## src/rtl/sync_pkg.sv

```systemverilog
// Shared types and default rates for the SYNC0-locked ultrasound time base.
package sync_pkg;

    typedef enum logic [1:0] {
        UNLOCKED = 2'd0,
        ACQUIRE  = 2'd1,
        LOCKED   = 2'd2
    } sync_state_t;

    localparam int SYS_CLK_FREQ_DEF    = 20480000;
    localparam int ULTRASOUND_FREQ_DEF = 40000;
    localparam int SYNC0_FREQ_DEF      = 2000;

    localparam int DEFAULT_CYCLE = SYS_CLK_FREQ_DEF / ULTRASOUND_FREQ_DEF;
    localparam int SYNC_PERIOD   = SYS_CLK_FREQ_DEF / SYNC0_FREQ_DEF;

    // The period counter must reach 2*SYNC_PERIOD to detect a lost SYNC train.
    function automatic int period_width(input int sync_period);
        return $clog2(2 * sync_period + 1);
    endfunction

    localparam int PERIOD_W = period_width(SYNC_PERIOD);

endpackage

```

## src/rtl/sync_time_base_if.sv

```systemverilog
// Bus bundle between the SYNC/configuration source and the time base outputs.
interface sync_time_base_if #(
    parameter int CYCLE_WIDTH   = 16,
    parameter int REF_CNT_WIDTH = 8
);
    // SYNC is a single-cycle strobe with no back-pressure; CYCLE and REF_CYCLE
    // are level inputs sampled only on SYNC or on a cycle wrap.
    logic                             SYNC;
    logic [CYCLE_WIDTH-1:0]           CYCLE;
    logic [REF_CNT_WIDTH-1:0]         REF_CYCLE;
    logic [CYCLE_WIDTH-1:0]           TIME;
    logic                             UPDATE;
    logic                             REF_CLK_TICK;
    logic [REF_CNT_WIDTH-1:0]         REF_CLK_CNT;
    logic                             LOCKED;
    logic [7:0]                       SYNC_ERR_CNT;
    logic signed [CYCLE_WIDTH:0]      PHASE_ERR;
    sync_pkg::sync_state_t            dbg_state;

    modport master (
        output SYNC, CYCLE, REF_CYCLE,
        input  TIME, UPDATE, REF_CLK_TICK, REF_CLK_CNT, LOCKED, SYNC_ERR_CNT,
               PHASE_ERR, dbg_state
    );

    modport slave (
        input  SYNC, CYCLE, REF_CYCLE,
        output TIME, UPDATE, REF_CLK_TICK, REF_CLK_CNT, LOCKED, SYNC_ERR_CNT,
               PHASE_ERR, dbg_state
    );

endinterface

```

## src/rtl/sync_period_monitor.sv

```systemverilog
// SYNC period monitor: measures SYNC spacing, runs the lock FSM, counts lock losses.
module sync_period_monitor
    import sync_pkg::*;
#(
    parameter int SYNC_PER   = SYNC_PERIOD,
    parameter int SYNC_TOL   = 4,
    parameter int LOCK_COUNT = 3,
    parameter int PW         = period_width(SYNC_PER)
) (
    input  logic        clk,
    input  logic        rst,
    input  logic        sync,
    output logic        locked,
    output logic [7:0]  sync_err_cnt,
    output sync_state_t state
);

    localparam int GW = $clog2(LOCK_COUNT + 1);

    logic [PW-1:0] period_cnt;
    sync_state_t   state_q, state_d;
    logic [GW-1:0] good_q, good_d;
    logic          good_sync;
    logic          timeout;
    logic          err_inc;

    assign good_sync = (period_cnt >= PW'(SYNC_PER - SYNC_TOL)) &&
                       (period_cnt <= PW'(SYNC_PER + SYNC_TOL));
    assign timeout   = (period_cnt == PW'(2 * SYNC_PER));

    always_ff @(posedge clk or posedge rst) begin
        if (rst) begin
            period_cnt <= '0;
        end else if (sync) begin
            period_cnt <= PW'(1);
        end else if (period_cnt != '1) begin
            period_cnt <= period_cnt + PW'(1);
        end
    end

    always_ff @(posedge clk or posedge rst) begin
        if (rst) begin
            state_q      <= UNLOCKED;
            good_q       <= '0;
            sync_err_cnt <= '0;
        end else begin
            state_q <= state_d;
            good_q  <= good_d;
            if (err_inc && (sync_err_cnt != 8'hFF)) begin
                sync_err_cnt <= sync_err_cnt + 8'd1;
            end
        end
    end

    // The first SYNC after UNLOCKED only starts the measurement window.
    always_comb begin
        state_d = state_q;
        good_d  = good_q;
        err_inc = 1'b0;
        case (state_q)
            UNLOCKED: begin
                if (sync) begin
                    state_d = ACQUIRE;
                    good_d  = '0;
                end
            end
            ACQUIRE: begin
                if (sync) begin
                    if (!good_sync) begin
                        good_d = '0;
                    end else if (good_q == GW'(LOCK_COUNT - 1)) begin
                        state_d = LOCKED;
                        good_d  = '0;
                    end else begin
                        good_d = good_q + GW'(1);
                    end
                end
            end
            LOCKED: begin
                if (sync) begin
                    if (!good_sync) begin
                        state_d = ACQUIRE;
                        good_d  = '0;
                        err_inc = 1'b1;
                    end
                end else if (timeout) begin
                    state_d = UNLOCKED;
                    err_inc = 1'b1;
                end
            end
            default: begin
                state_d = UNLOCKED;
                good_d  = '0;
            end
        endcase
    end

    always_comb begin
        locked = (state_q == LOCKED);
        state  = state_q;
    end

endmodule

```

## src/rtl/sync_time_base.sv

```systemverilog
// Ultrasound time base locked to SYNC0: shadowed cycle/ref registers, TIME and
// reference counters, period monitor. Optional phase capture: `SYNC_PHASE_ERR_EN.
module sync_time_base
    import sync_pkg::*;
#(
    parameter int SYS_CLK_FREQ    = SYS_CLK_FREQ_DEF,
    parameter int ULTRASOUND_FREQ = ULTRASOUND_FREQ_DEF,
    parameter int SYNC0_FREQ      = SYNC0_FREQ_DEF,
    parameter int CYCLE_WIDTH     = 16,
    parameter int REF_CNT_WIDTH   = 8,
    parameter int SYNC_TOL        = 4,
    parameter int LOCK_COUNT      = 3
) (
    input logic             CLK,
    input logic             RST,
    sync_time_base_if.slave bus
);

    localparam int CW       = CYCLE_WIDTH;
    localparam int RW       = REF_CNT_WIDTH;
    localparam int CYC_RST  = SYS_CLK_FREQ / ULTRASOUND_FREQ;
    localparam int SYNC_PER = SYS_CLK_FREQ / SYNC0_FREQ;

    logic [CW-1:0] cycle_q;
    logic [CW-1:0] time_q;
    logic [RW-1:0] ref_cycle_q;
    logic [RW-1:0] ref_cnt_q;
    logic          tick_q;
    logic          wrap;
    logic          load;

    assign wrap = (time_q == cycle_q - CW'(1));
    assign load = bus.SYNC | wrap;

    // Shadow registers only change at a boundary, so TIME never overruns cycle_q.
    always_ff @(posedge CLK or posedge RST) begin
        if (RST) begin
            cycle_q     <= CW'(CYC_RST);
            ref_cycle_q <= RW'(1);
        end else if (load) begin
            cycle_q     <= (bus.CYCLE < CW'(2)) ? CW'(2) : bus.CYCLE;
            ref_cycle_q <= (bus.REF_CYCLE == '0) ? RW'(1) : bus.REF_CYCLE;
        end
    end

    always_ff @(posedge CLK or posedge RST) begin
        if (RST) begin
            time_q    <= '0;
            ref_cnt_q <= '0;
            tick_q    <= 1'b0;
        end else begin
            time_q <= load ? '0 : time_q + CW'(1);
            tick_q <= wrap & ~bus.SYNC;
            if (bus.SYNC) begin
                ref_cnt_q <= '0;
            end else if (wrap) begin
                ref_cnt_q <= (ref_cnt_q == ref_cycle_q - RW'(1)) ? '0 : ref_cnt_q + RW'(1);
            end
        end
    end

    assign bus.TIME         = time_q;
    assign bus.UPDATE       = load;
    assign bus.REF_CLK_TICK = tick_q;
    assign bus.REF_CLK_CNT  = ref_cnt_q;

`ifdef SYNC_PHASE_ERR_EN
    localparam int PEW = CW + 1;

    logic [PEW-1:0]        cyc_ext;
    logic [PEW-1:0]        next_pos;
    logic [PEW-1:0]        phase_v;
    logic signed [PEW-1:0] phase_d;
    logic signed [PEW-1:0] phase_q;

    // Position the counter would reach on this edge, folded into a signed
    // error centred on the cycle boundary.
    always_comb begin
        cyc_ext  = {1'b0, cycle_q};
        next_pos = {1'b0, time_q} + PEW'(1);
        phase_v  = (next_pos >= cyc_ext) ? next_pos - cyc_ext : next_pos;
        phase_d  = (phase_v <= (cyc_ext >> 1)) ? $signed(phase_v)
                                                : $signed(phase_v - cyc_ext);
    end

    always_ff @(posedge CLK or posedge RST) begin
        if (RST) begin
            phase_q <= '0;
        end else if (bus.SYNC) begin
            phase_q <= phase_d;
        end
    end

    assign bus.PHASE_ERR = phase_q;
`else
    assign bus.PHASE_ERR = '0;
`endif

    sync_period_monitor #(
        .SYNC_PER   (SYNC_PER),
        .SYNC_TOL   (SYNC_TOL),
        .LOCK_COUNT (LOCK_COUNT),
        .PW         (period_width(SYNC_PER))
    ) u_monitor (
        .clk          (CLK),
        .rst          (RST),
        .sync         (bus.SYNC),
        .locked       (bus.LOCKED),
        .sync_err_cnt (bus.SYNC_ERR_CNT),
        .state        (bus.dbg_state)
    );

endmodule
```

## src/flat_wrapper.sv

```systemverilog
// flat-port wrapper written by rule: the top's interface ports become plain ports
module sync_time_base_flat import sync_pkg::*;
#(
    parameter int SYS_CLK_FREQ    = SYS_CLK_FREQ_DEF,
    parameter int ULTRASOUND_FREQ = ULTRASOUND_FREQ_DEF,
    parameter int SYNC0_FREQ      = SYNC0_FREQ_DEF,
    parameter int CYCLE_WIDTH     = 16,
    parameter int REF_CNT_WIDTH   = 8,
    parameter int SYNC_TOL        = 4,
    parameter int LOCK_COUNT      = 3
)
  (CLK, RST, bus_SYNC, bus_CYCLE, bus_REF_CYCLE, bus_TIME, bus_UPDATE, bus_REF_CLK_TICK, bus_REF_CLK_CNT, bus_LOCKED, bus_SYNC_ERR_CNT, bus_PHASE_ERR, bus_dbg_state);
  sync_time_base_if #(.CYCLE_WIDTH(CYCLE_WIDTH), .REF_CNT_WIDTH(REF_CNT_WIDTH)) bus_i ();
  input logic CLK;
  input logic RST;
  input wire logic [$bits(bus_i.SYNC)-1:0] bus_SYNC;
  input wire logic [$bits(bus_i.CYCLE)-1:0] bus_CYCLE;
  input wire logic [$bits(bus_i.REF_CYCLE)-1:0] bus_REF_CYCLE;
  output wire logic [$bits(bus_i.TIME)-1:0] bus_TIME;
  output wire logic [$bits(bus_i.UPDATE)-1:0] bus_UPDATE;
  output wire logic [$bits(bus_i.REF_CLK_TICK)-1:0] bus_REF_CLK_TICK;
  output wire logic [$bits(bus_i.REF_CLK_CNT)-1:0] bus_REF_CLK_CNT;
  output wire logic [$bits(bus_i.LOCKED)-1:0] bus_LOCKED;
  output wire logic [$bits(bus_i.SYNC_ERR_CNT)-1:0] bus_SYNC_ERR_CNT;
  output wire logic [$bits(bus_i.PHASE_ERR)-1:0] bus_PHASE_ERR;
  output wire logic [$bits(bus_i.dbg_state)-1:0] bus_dbg_state;
  assign bus_i.SYNC = bus_SYNC;
  assign bus_i.CYCLE = bus_CYCLE;
  assign bus_i.REF_CYCLE = bus_REF_CYCLE;
  assign bus_TIME = bus_i.TIME;
  assign bus_UPDATE = bus_i.UPDATE;
  assign bus_REF_CLK_TICK = bus_i.REF_CLK_TICK;
  assign bus_REF_CLK_CNT = bus_i.REF_CLK_CNT;
  assign bus_LOCKED = bus_i.LOCKED;
  assign bus_SYNC_ERR_CNT = bus_i.SYNC_ERR_CNT;
  assign bus_PHASE_ERR = bus_i.PHASE_ERR;
  assign bus_dbg_state = bus_i.dbg_state;
  sync_time_base #(.SYS_CLK_FREQ(SYS_CLK_FREQ), .ULTRASOUND_FREQ(ULTRASOUND_FREQ), .SYNC0_FREQ(SYNC0_FREQ), .CYCLE_WIDTH(CYCLE_WIDTH), .REF_CNT_WIDTH(REF_CNT_WIDTH), .SYNC_TOL(SYNC_TOL), .LOCK_COUNT(LOCK_COUNT)) u_core (.CLK(CLK), .RST(RST), .bus(bus_i));
endmodule
```

## config.mk

```make
export PLATFORM = asap7
export DESIGN_NAME = sync_time_base_flat
export DESIGN_NICKNAME = d
export VERILOG_FILES = /design/src/rtl/sync_pkg.sv /design/src/rtl/sync_time_base_if.sv /design/src/rtl/sync_period_monitor.sv /design/src/rtl/sync_time_base.sv /design/src/flat_wrapper.sv
export SDC_FILE = /design/constraint.sdc
export NUM_CORES = 1
export LEC_CHECK = 0
export ABC_AREA = 1
export BUFFER_PORTS_ARGS = -buffer_cell BUFx2_ASAP7_75t_R
export CAP_MARGIN = 40
export CORE_ASPECT_RATIO = 0.7
export CORE_UTILIZATION = 60
export CORNER = BC
export CTS_CLUSTER_DIAMETER = 20
export CTS_CLUSTER_SIZE = 8
export DETAILED_ROUTE_END_ITERATION = 6
export PLACE_DENSITY = 0.88
export REMOVE_ABC_BUFFERS = 1
export SLEW_MARGIN = 15
export SYNTH_ARGS = -nofsm -noshare
export SYNTH_HDL_FRONTEND = slang
export SYNTH_SLANG_ARGS = --single-unit
```

## constraint.sdc

```tcl
# times in ps, capacitances in fF
create_clock -name CLK -period 310 [get_ports CLK]
set_input_delay 46.5 -clock CLK [delete_from_list [all_inputs] [get_ports CLK]]
set_output_delay 46.5 -clock CLK [all_outputs]
set_load 5 [all_outputs]
```

==> results of run 1 <==
==> layer usage <==
metal / routed length [µm] / vias to the layer above
M7: 0 / -
M4: 150 / 70
M3: 768 / 314
M1: - / 2254
M5: 62 / 0
M6: 0 / 0
M2: 543 / 3096
==> Yosys cell counts, drive strengths merged (2+ instances only) <==
cell type / count
AOI21: 9
OR5: 2
AO21: 24
BUF: 31
XOR2: 46
AND4: 7
NOR2: 79
DFFASRHQN: 76
AND5: 2
OA21: 8
OAI21: 29
AND3: 11
AND2: 22
NAND3: 22
NAND2: 143
NOR3: 15
AOI211: 3
XNOR2: 9
INV: 114
OR4: 4
OR2: 2
AO32: 3
==> tightest hold or removal path, stage by stage <==
cell	delay (ps)
BUFx2	12
NAND2x1	8
NAND2x1	6
==> stage by stage <==
step / setup WS, ps / power (µW)
after floorplan: -72.7 / 693
after global placement: 31.7 / 756
after detailed placement: 24.2 / 765
after CTS: -5.35 / 1010
after global routing: -18.0 / 1040
final: -7.49 / 1000
==> worst min-delay path by stage <==
stage	slack, ps	start	end	depth (start not counted)
3_3_place_gp	38	u_core.u_monitor.sync_err_cnt[5]	u_core.u_monitor.sync_err_cnt[5]	1
6_report	11	bus_CYCLE[7]	u_core.cycle_q[7]	3
5_1_grt	9	bus_CYCLE[7]	u_core.cycle_q[7]	3
3_5_place_dp	38	u_core.u_monitor.sync_err_cnt[6]	u_core.u_monitor.sync_err_cnt[6]	1
4_1_cts	10	bus_CYCLE[9]	u_core.cycle_q[9]	3
2_1_floorplan	37	u_core.u_monitor.sync_err_cnt[3]	u_core.u_monitor.sync_err_cnt[3]	1
==> repair_timing <==
action | CTS | global route
setup endpoints to repair | 1 | 1
gates resized for setup | 1 | 1
pin swaps | 10 | 11
setup buffers | 13 | 2
==> where the power goes <==
part	switching, µW	total (µW)	internal (µW)
sequential	38.3	339	300
combinational	257	428	171
clock	132	238	105
==> state kept, by name, indices dropped and copies added (netlist names) <==
name                           cells
u_core.bus.TIME                   16
u_core.bus.REF_CLK_CNT             8
u_core.u_monitor.state             2
u_core.u_monitor.sync_err_cnt      8
u_core.cycle_q                    16
u_core.ref_cycle_q                 8
u_core.u_monitor.period_cnt       15
u_core.bus.REF_CLK_TICK            1
u_core.u_monitor.good_q            2
==> logic make-up (layout without fill, tap and decap cells) <==
| logic type | Yosys count | in the layout |
|---|---|---|
| flops | 76 | 76 |
| xor+xnor | 55 | 55 |
| buf+inv | 145 | 220 |
| other cells | 2 | 93 |
| simple gates | 310 | 310 |
| compound gates | 78 | 78 |
==> area by class of cell <==
| class | count | area (µm²) |
|---|---|---|
| well taps | 72 | 2.10 |
| repair buffers | 91 | 7.23 |
| flip-flops and latches | 76 | 28.8 |
| inverters | 114 | 5.03 |
| multi-input cells | 443 | 47.9 |
| clock inverters | 3 | 0.262 |
| tie cells | 93 | 4.07 |
| fillers | 689 | 40.8 |
| clock buffers | 12 | 1.30 |
==> flow_metrics.env, run 1 <==
export IMPL_grt_overflow_total=0
export IMPL_timing_critical_path_depth=10
export IMPL_final_hold_viol_count=0
export IMPL_post_synth_inst_count=666
export IMPL_worstPathMaxFanout=5
export IMPL_grt_setup_unrepaired="yes"
export IMPL_share_of_post_route_cells_with_drive_strength_above_1_pct=24.6
export IMPL_hold_ws_ps=11.0
export IMPL_yosysWarnings=1
export IMPL_num_io_pins=81
export IMPL_clock_fmax_mhz=3150
export IMPL_r2r_start="u_core.cycle_q[0]"
export IMPL_hpwl_um=1210
export IMPL_grt_use_m2_pct=21.7
export IMPL_dr_total_vias=5734
export IMPL_start_kind="flop"
export IMPL_timing_final_crit_share_pct=102
export IMPL_final_setup_skew_ps=3.27
export IMPL_kind_of_critical_path="reg -> out"
export IMPL_async_reset_ff_share_pct=100
export IMPL_ys_types=33
export IMPL_finish_cell_count_without_fillers=904
export IMPL_synth_comb_area_leader="simple AND/OR/NAND/NOR gates"
export IMPL_tightest_slew_ps=103
export IMPL_synth_seq_area_share_pct=34.1
export IMPL_global_route_usage_total_pct=9.97
export IMPL_final_antenna_net_count=0
export IMPL_wl_per_cell_um=1.69
export IMPL_cts_sinks=76
export IMPL_postPlaceCellArea_um2=93.7
export IMPL_cts_made_buffers=9
export IMPL_gr_usage_m4_pct=3.05
export IMPL_rows=36
export IMPL_layout_commonest_cell="NAND2x1"
export IMPL_timing_critical_path_max_delay_family="simple AND/OR/NAND/NOR gates"
export IMPL_first_pass_grt_wire_length_um=2530
export IMPL_critPathSlowestCell="DFFASRHQNx1"
export IMPL_violations_in_the_final_reports="negative setup slack"
export IMPL_clock_root_buffer="BUFx4"
export IMPL_r2r_end="u_core.cycle_q[8]"
export IMPL_dominantRegCellSynth="DFFASRHQNx1"
export IMPL_synth_largest_type_area_fraction_pct=34.1
export IMPL_clk_pin_slew_worst_paths_ps=19
export IMPL_irDropWorstVdd_uv=4440
export IMPL_crit_arrival_ps=271
export IMPL_synthTopCellsByArea="DFFASRHQNx1 34%, NAND2x1 14%, XOR2x2 8.5%, NOR2x1 7.9%, INVx1 5.8%"
export IMPL_areaGrowthSynthToFinish_pct=14.3
export IMPL_post_route_standard_cell_area_excluding_fillers_um2=96.7
export IMPL_synthXorXnorAreaFrac_pct=10.4
export IMPL_max_cap_viol_count=0
export IMPL_leakagePower_uw=0.0521
export IMPL_tritoncts="done"
export IMPL_most_common_layout_cells="138 x NAND2x1, 111 x INVx1, 76 x DFFASRHQNx1, 76 x TIEHIx1, 75 x NOR2x1"
export IMPL_outcome="complete, but fails checks"
export IMPL_worst_setup_path_endpoint="bus_UPDATE"
export IMPL_top_usage_layer="M2"
export IMPL_number_of_global_route_vias_before_repair=5621
export IMPL_number_of_buffers_on_the_longest_clock_path=2
export IMPL_synth_top_cell_by_area="DFFASRHQNx1"
export IMPL_finalWorstPathRequiredPeriod_ps=317
export IMPL_end_kind="output pin"
export IMPL_finalWorstSetupSlack_ps=-7.49
export IMPL_power_density_cell_area_nw_per_um2=10400
export IMPL_drtPass1Iterations=4
export IMPL_synth_simple_area_share_pct=36.1
export IMPL_num_antenna_cells=0
export IMPL_mean_instance_size_in_the_synthesized_netlist_um2=0.127
export IMPL_cts_htree_levels=3
export IMPL_chipHeight_um=11.9
export IMPL_floorplan_die_width_um=16.2
export IMPL_post_detailed_routing_wire_length_um=1520
export IMPL_via_per_inst=6.34
export IMPL_timing_critical_path_required_ps=264
export IMPL_worst_path_most_repeated_cell="NAND2x2"
export IMPL_finalMaxSlewViolations=0
export IMPL_worst_r2r_cell_count=14
export IMPL_synth_adder_area_share_pct=0
export IMPL_reg_to_reg_setup_timing_slack_ps=9
export IMPL_number_of_buffer_and_inverter_instances_along_the_worst_setup_path=1
export IMPL_complex_gate_fraction_of_the_synthesized_area_pct=10.0
export IMPL_port_buffers=63
export IMPL_place_inst=874
export IMPL_fin_util_pct=70.3
export IMPL_post_synth_instance_area_um2=84.6
export IMPL_count_of_final_setup_violators=1
export IMPL_worst_skew_pair_late_latency_ps=48
export IMPL_hold_path_class="in -> reg"
export IMPL_effective_utilization_at_floorplan_pct=61.5
export IMPL_drt_first_iter_violations=89
export IMPL_design_final_nets=855
export IMPL_drc=0
export IMPL_standard_cell_core_area_um2=138
export IMPL_worst_setup_path_startpoint="u_core.cycle_q[0]"
export IMPL_groute_layer_m3_usage_pct=21.1
export IMPL_flip_flop_and_latch_count_after_synthesis=76
export IMPL_max_slew_margin_rel_pct=67.9
export IMPL_finalWeightedCongestion=0.627
export IMPL_path_cells="NAND2x2, NOR2x2, NAND2x2, NOR3x1, NAND3x1, NAND2x2, NOR2x2, NAND2x2, OAI21x1, BUFx3"
export IMPL_totalNegativeSetupSlack_ps=-7.49
export IMPL_max_stage_delay_ps=51
export IMPL_pin_count_of_the_biggest_net_entering_global_routing=28
export IMPL_floorplan_die_area_um2=193
export IMPL_cts_hold_fix_buffers=0
No activity file was read; power rests on OpenSTA's default activity.
==> inputs of run 2 (changes only) <==
==> constraint.sdc (replaced) <==
# times in ps, capacitances in fF
create_clock -name CLK -period 310 [get_ports CLK]
set_input_delay 62 -clock CLK [delete_from_list [all_inputs] [get_ports CLK]]
set_output_delay 62 -clock CLK [all_outputs]
set_load 5 [all_outputs]
==> run 2 against run 1 <==
- the flow still finishes with violations (negative setup slack)
- cell count grew 2.3%
- first-iteration DRC count up 61%
- fmax is 6.5% lower
- sequential cell count is the same
- critical endpoint unchanged
- largest cell class unchanged
- highest routed layer unchanged
==> flow_metrics.env, run 2 (synthesized netlist as in run 1, its figures left out) <==
export IMPL_r2r_end="u_core.cycle_q[0]"
export IMPL_num_antenna_cells=0
export IMPL_via_per_inst=6.45
export IMPL_chipHeight_um=11.9
export IMPL_reg_to_reg_setup_timing_slack_ps=11
export IMPL_finalMaxSlewViolations=0
export IMPL_clock_root_buffer="BUFx4"
export IMPL_end_kind="output pin"
export IMPL_max_stage_delay_ps=51
export IMPL_final_antenna_net_count=0
export IMPL_cts_made_buffers=9
export IMPL_design_final_nets=875
export IMPL_grt_overflow_total=0
export IMPL_rows=36
export IMPL_number_of_buffer_and_inverter_instances_along_the_worst_setup_path=1
export IMPL_most_common_layout_cells="137 x NAND2x1, 111 x INVx1, 76 x NOR2x1, 76 x DFFASRHQNx1, 76 x TIEHIx1"
export IMPL_share_of_post_route_cells_with_drive_strength_above_1_pct=26.7
export IMPL_postPlaceCellArea_um2=94.1
export IMPL_leakagePower_uw=0.0542
export IMPL_num_io_pins=81
export IMPL_start_kind="flop"
export IMPL_totalNegativeSetupSlack_ps=-29.7
export IMPL_finish_cell_count_without_fillers=925
export IMPL_cts_htree_levels=3
export IMPL_number_of_global_route_vias_before_repair=5717
export IMPL_final_setup_skew_ps=3.73
export IMPL_areaGrowthSynthToFinish_pct=16.7
export IMPL_place_inst=878
export IMPL_post_route_standard_cell_area_excluding_fillers_um2=98.8
export IMPL_final_hold_viol_count=0
export IMPL_worst_skew_pair_late_latency_ps=49
export IMPL_power_density_cell_area_nw_per_um2=10200
export IMPL_floorplan_die_width_um=16.2
export IMPL_clock_fmax_mhz=2940
export IMPL_timing_critical_path_depth=10
export IMPL_wl_per_cell_um=1.75
export IMPL_hold_path_class="in -> async"
export IMPL_tightest_slew_ps=81.7
export IMPL_path_cells="NAND2x2, NOR2x2, NAND2x2, NOR3x1, NAND3x1, NAND2x2, NOR2x2, NAND2x2, OAI21x1, BUFx3"
export IMPL_number_of_buffers_on_the_longest_clock_path=2
export IMPL_pin_count_of_the_biggest_net_entering_global_routing=30
export IMPL_dr_total_vias=5962
export IMPL_standard_cell_core_area_um2=138
export IMPL_global_route_usage_total_pct=10.2
export IMPL_worst_r2r_cell_count=14
export IMPL_worst_setup_path_startpoint="u_core.cycle_q[0]"
export IMPL_outcome="complete, but fails checks"
export IMPL_worst_setup_path_endpoint="bus_UPDATE"
export IMPL_total_power_uw=1010
export IMPL_count_of_final_setup_violators=1
export IMPL_drtPass1Iterations=4
export IMPL_r2r_start="u_core.cycle_q[0]"
export IMPL_finalWeightedCongestion=0.616
export IMPL_finalWorstSetupSlack_ps=-29.7
export IMPL_kind_of_critical_path="reg -> out"
export IMPL_effective_utilization_at_floorplan_pct=61.5
export IMPL_hpwl_um=1200
export IMPL_layout_commonest_cell="NAND2x1"
export IMPL_first_pass_grt_wire_length_um=2570
export IMPL_drc=0
export IMPL_irDropWorstVdd_uv=4410
export IMPL_worst_path_most_repeated_cell="NAND2x2"
export IMPL_violations_in_the_final_reports="negative setup slack"
export IMPL_floorplan_die_area_um2=193
export IMPL_cts_sinks=76
export IMPL_timing_critical_path_required_ps=248
export IMPL_crit_arrival_ps=278
export IMPL_post_detailed_routing_wire_length_um=1620
export IMPL_finalWorstPathRequiredPeriod_ps=340
export IMPL_critPathSlowestCell="DFFASRHQNx1"
export IMPL_tritoncts="done"
export IMPL_grt_setup_unrepaired="yes"
export IMPL_timing_critical_path_max_delay_family="simple AND/OR/NAND/NOR gates"
export IMPL_worstPathMaxFanout=5
export IMPL_drt_first_iter_violations=143
export IMPL_max_slew_margin_rel_pct=74.5
export IMPL_timing_final_crit_share_pct=110
export IMPL_port_buffers=63
export IMPL_place_ws_ps=9.57
export IMPL_clk_pin_slew_worst_paths_ps=19
export IMPL_max_cap_viol_count=0
run 2: repair_timing:
| action | in CTS | in global routing |
|---|---|---|
| setup buffers | 19 | 12 |
| pin swaps | 16 | 14 |
| gates resized for setup | 3 | 1 |
| hold buffers | 0 | 0 |
| endpoints found under the setup margin | 1 | 1 |
run 2: power breakdown:
group          switching (µW)  internal (µW)
Clock                     140           88.4
Combinational             264            182
Sequential               37.7            300
Total                     442            570
run 2: worst min path at each step:
stage | from | endpoint | slack (ps)
6_report | RST | u_core.u_monitor.period_cnt[12] | 24
5_1_grt | bus_CYCLE[8] | u_core.cycle_q[8] | 22
4_1_cts | bus_CYCLE[8] | u_core.cycle_q[8] | 25
3_5_place_dp | u_core.u_monitor.sync_err_cnt[5] | u_core.u_monitor.sync_err_cnt[5] | 38
3_3_place_gp | u_core.u_monitor.sync_err_cnt[3] | u_core.u_monitor.sync_err_cnt[3] | 38
2_1_floorplan | u_core.u_monitor.sync_err_cnt[3] | u_core.u_monitor.sync_err_cnt[3] | 37
run 2: area by class of cell:
cell class	count	area, µm²
flip-flops and latches	76	28.8
clock buffers	11	1.06
fillers	671	38.8
inverters	114	5.03
tie cells	93	4.07
clock inverters	5	0.452
multi-input cells	443	48.2
repair buffers	111	9.04
well taps	72	2.10
run 2: stage by stage:
stage,hold WS (ps),utilization [%]
5_1_grt,22.4,71.8
3_3_place_gp,37.6,68.4
2_1_floorplan,37.0,-
3_5_place_dp,38.1,68.4
6_report,23.5,71.8
4_1_cts,24.6,70.9
run 2: metal layers:
metal	vias up	wire (µm)	GRT usage (%)
M7	-	0	0
M6	0	0	0
M5	0	69	2.99
M4	73	156	3.22
M3	364	817	21.4
M2	3231	574	22.0
M1	2294	-	-
==> inputs of run 3 (changes only) <==
Settings changed: CORE_MARGIN set to 3.
==> run 3 against run 2 <==
- the run still ends with negative setup slack unresolved
- critical path depth stayed put
- via count fell by 2.0%
- sequential cell count unchanged
- first-iteration DRC count down 34%
- worst hold slack better by 2.9 ps
- clock-buffer cell count increased by 2
- critical endpoint unchanged
- highest routed layer unchanged
==> flow_metrics.env, run 3 (synthesized netlist as in run 1, its figures left out) <==
export IMPL_tightest_slew_ps=144
export IMPL_grt_setup_unrepaired="yes"
export IMPL_max_cap_viol_count=0
export IMPL_max_slew_margin_rel_pct=55.0
export IMPL_post_detailed_routing_wire_length_um=1730
export IMPL_worst_r2r_cell_count=14
export IMPL_drc=0
export IMPL_clockPowerShare_pct=24.6
export IMPL_pin_count_of_the_biggest_net_entering_global_routing=45
export IMPL_effective_utilization_at_floorplan_pct=63.3
export IMPL_m2_wirelength_um=584
export IMPL_detailroute_wirelength_m3_um=892
export IMPL_drtPass1Iterations=4
export IMPL_timing_critical_path_max_delay_family="simple AND/OR/NAND/NOR gates"
export IMPL_dr_total_vias=5843
export IMPL_clock_root_buffer="BUFx4"
export IMPL_outcome="complete, but fails checks"
export IMPL_power_density_cell_area_nw_per_um2=10600
export IMPL_layout_commonest_cell="NAND2x1"
export IMPL_place_inst=871
export IMPL_power_switching_uw=436
export IMPL_clock_fmax_mhz=3020
export IMPL_final_setup_skew_ps=2.85
export IMPL_num_io_pins=81
export IMPL_worst_setup_path_startpoint="u_core.cycle_q[0]"
export IMPL_worst_setup_path_endpoint="bus_UPDATE"
export IMPL_timing_final_crit_share_pct=107
export IMPL_timing_critical_path_depth=10
export IMPL_cts_made_buffers=9
export IMPL_global_route_usage_total_pct=6.60
export IMPL_floorplan_die_area_um2=322
export IMPL_number_of_global_route_vias_before_repair=5672
export IMPL_start_kind="flop"
export IMPL_cts_sinks=76
export IMPL_most_common_layout_cells="137 x NAND2x1, 111 x INVx1, 76 x NOR2x1, 76 x DFFASRHQNx1, 76 x TIEHIx1"
export IMPL_drt_first_iter_violations=95
export IMPL_finalMaxSlewViolations=0
export IMPL_finalWorstSetupSlack_ps=-21.5
export IMPL_combinationalPowerShare_pct=42.6
export IMPL_final_hold_viol_count=0
export IMPL_internal_power_uw=599
export IMPL_chipHeight_um=15.9
export IMPL_hold_path_class="in -> reg"
export IMPL_r2r_start="u_core.cycle_q[0]"
export IMPL_kind_of_critical_path="reg -> out"
export IMPL_irDropWorstVdd_uv=4160
export IMPL_tritoncts="done"
export IMPL_finalWeightedCongestion=0.562
export IMPL_path_cells="NAND2x2, NOR2x2, NAND2x2, NOR2x1, NAND3x1, NAND2x1, NOR2x1, NAND3x1, OAI21x1, BUFx3"
export IMPL_timing_critical_path_required_ps=248
export IMPL_cts_htree_levels=3
export IMPL_standard_cell_core_area_um2=134
export IMPL_worst_skew_pair_late_latency_ps=48
export IMPL_place_ws_ps=14.1
export IMPL_number_of_buffer_and_inverter_instances_along_the_worst_setup_path=1
export IMPL_end_kind="output pin"
export IMPL_leakagePower_uw=0.0532
export IMPL_port_buffers=63
export IMPL_count_of_final_setup_violators=19
export IMPL_floorplan_die_width_um=20.2
export IMPL_final_antenna_net_count=0
export IMPL_num_antenna_cells=0
export IMPL_first_pass_grt_wire_length_um=2760
export IMPL_areaGrowthSynthToFinish_pct=15.6
export IMPL_hpwl_um=1330
export IMPL_critPathSlowestCell="DFFASRHQNx1"
export IMPL_design_final_nets=863
export IMPL_wl_per_cell_um=1.90
export IMPL_max_stage_delay_ps=51
export IMPL_r2r_end="u_core.bus.REF_CLK_CNT[4]"
export IMPL_via_per_inst=6.41
export IMPL_finalWorstPathRequiredPeriod_ps=332
export IMPL_grt_overflow_total=0
export IMPL_finish_cell_count_without_fillers=911
export IMPL_crit_arrival_ps=270
export IMPL_hold_ws_ps=26.5
export IMPL_rows=35
export IMPL_reg_to_reg_setup_timing_slack_ps=-9
export IMPL_worstPathMaxFanout=5
export IMPL_clk_pin_slew_worst_paths_ps=18
export IMPL_number_of_buffers_on_the_longest_clock_path=2
export IMPL_violations_in_the_final_reports="negative setup slack"
export IMPL_total_power_uw=1030
export IMPL_power_share_switching_pct=42.1
export IMPL_seqPwrFrac_pct=32.8
export IMPL_dr_wl_m4_um=191
export IMPL_share_of_post_route_cells_with_drive_strength_above_1_pct=25.7
-- run 3: changes by cell type in the layout (fill, tap and decap cells not counted) --
cell,delta
BUFx8,+3
BUFx3,-11
INVx4,-1
BUFx2,-1
INVx3,+1
INVx5,-2
BUFx6f,-1
-- run 3: power groups by stage --
stage	Combinational [µW]	Sequential [µW]	Clock [µW]
finish	440	339	255
global route	461	341	267
CTS	437	339	257
detailed placement	418	348	0
global placement	412	346	0
floorplan	347	346	0
-- run 3: cell type report --
class,instances,area [µm²]
Multi-Input combinational cell,443,48.2
Fill cell,643,35.9
Sequential cell,76,28.8
Timing Repair Buffer,99,7.93
Inverter,114,5.03
Tie cell,93,4.07
Tap cell,70,2.04
Clock buffer,13,1.52
Clock inverter,3,0.233
-- run 3: layer usage --
metal  vias to the layer above  share of wire, %  track usage, %
M3                         352                51            14.3
M5                           0               3.7            1.76
M1                        2270                 -               -
M2                        3161                34            13.0
M7                           -                 0               0
M4                          60                11            2.88
M6                           0                 0               0
-- run 3: what timing repair did --
item	4_1_cts	5_1_grt
hold buffers	0	0
pin swaps	17	5
resized for setup	4	0
hold endpoints to repair	0	0
endpoints found under the setup margin	1	1
setup buffers	22	2
-- run 3: through the flow --
stage / setup TNS (ps) / utilization [%] / cell area [µm²]
final: -144 / 73.2 / 97.8
after detailed placement: 0 / 70.0 / 93.6
after CTS: -15.4 / 73.0 / 97.7
after floorplan: -2812 / - / 85.8
after global placement: 0 / 70.0 / 93.6
after global routing: -31.8 / 73.2 / 97.8
-- run 3: how the worst min path moves through the flow --
stage / slack (ps) / startpoint / end / cells past startpoint
final: 26 / bus_CYCLE[7] / u_core.cycle_q[7] / 3
after global placement: 38 / u_core.u_monitor.sync_err_cnt[2] / u_core.u_monitor.sync_err_cnt[2] / 1
after global routing: 23 / bus_CYCLE[7] / u_core.cycle_q[7] / 3
after CTS: 24 / bus_REF_CYCLE[4] / u_core.ref_cycle_q[4] / 3
after detailed placement: 38 / u_core.u_monitor.sync_err_cnt[3] / u_core.u_monitor.sync_err_cnt[3] / 1
after floorplan: 37 / u_core.u_monitor.sync_err_cnt[3] / u_core.u_monitor.sync_err_cnt[3] / 1
-- run 3: tightest hold or removal path, cell delays in order --
cell and delay [ps]:
BUFx2 12, NAND2x1 8, NAND2x1 6
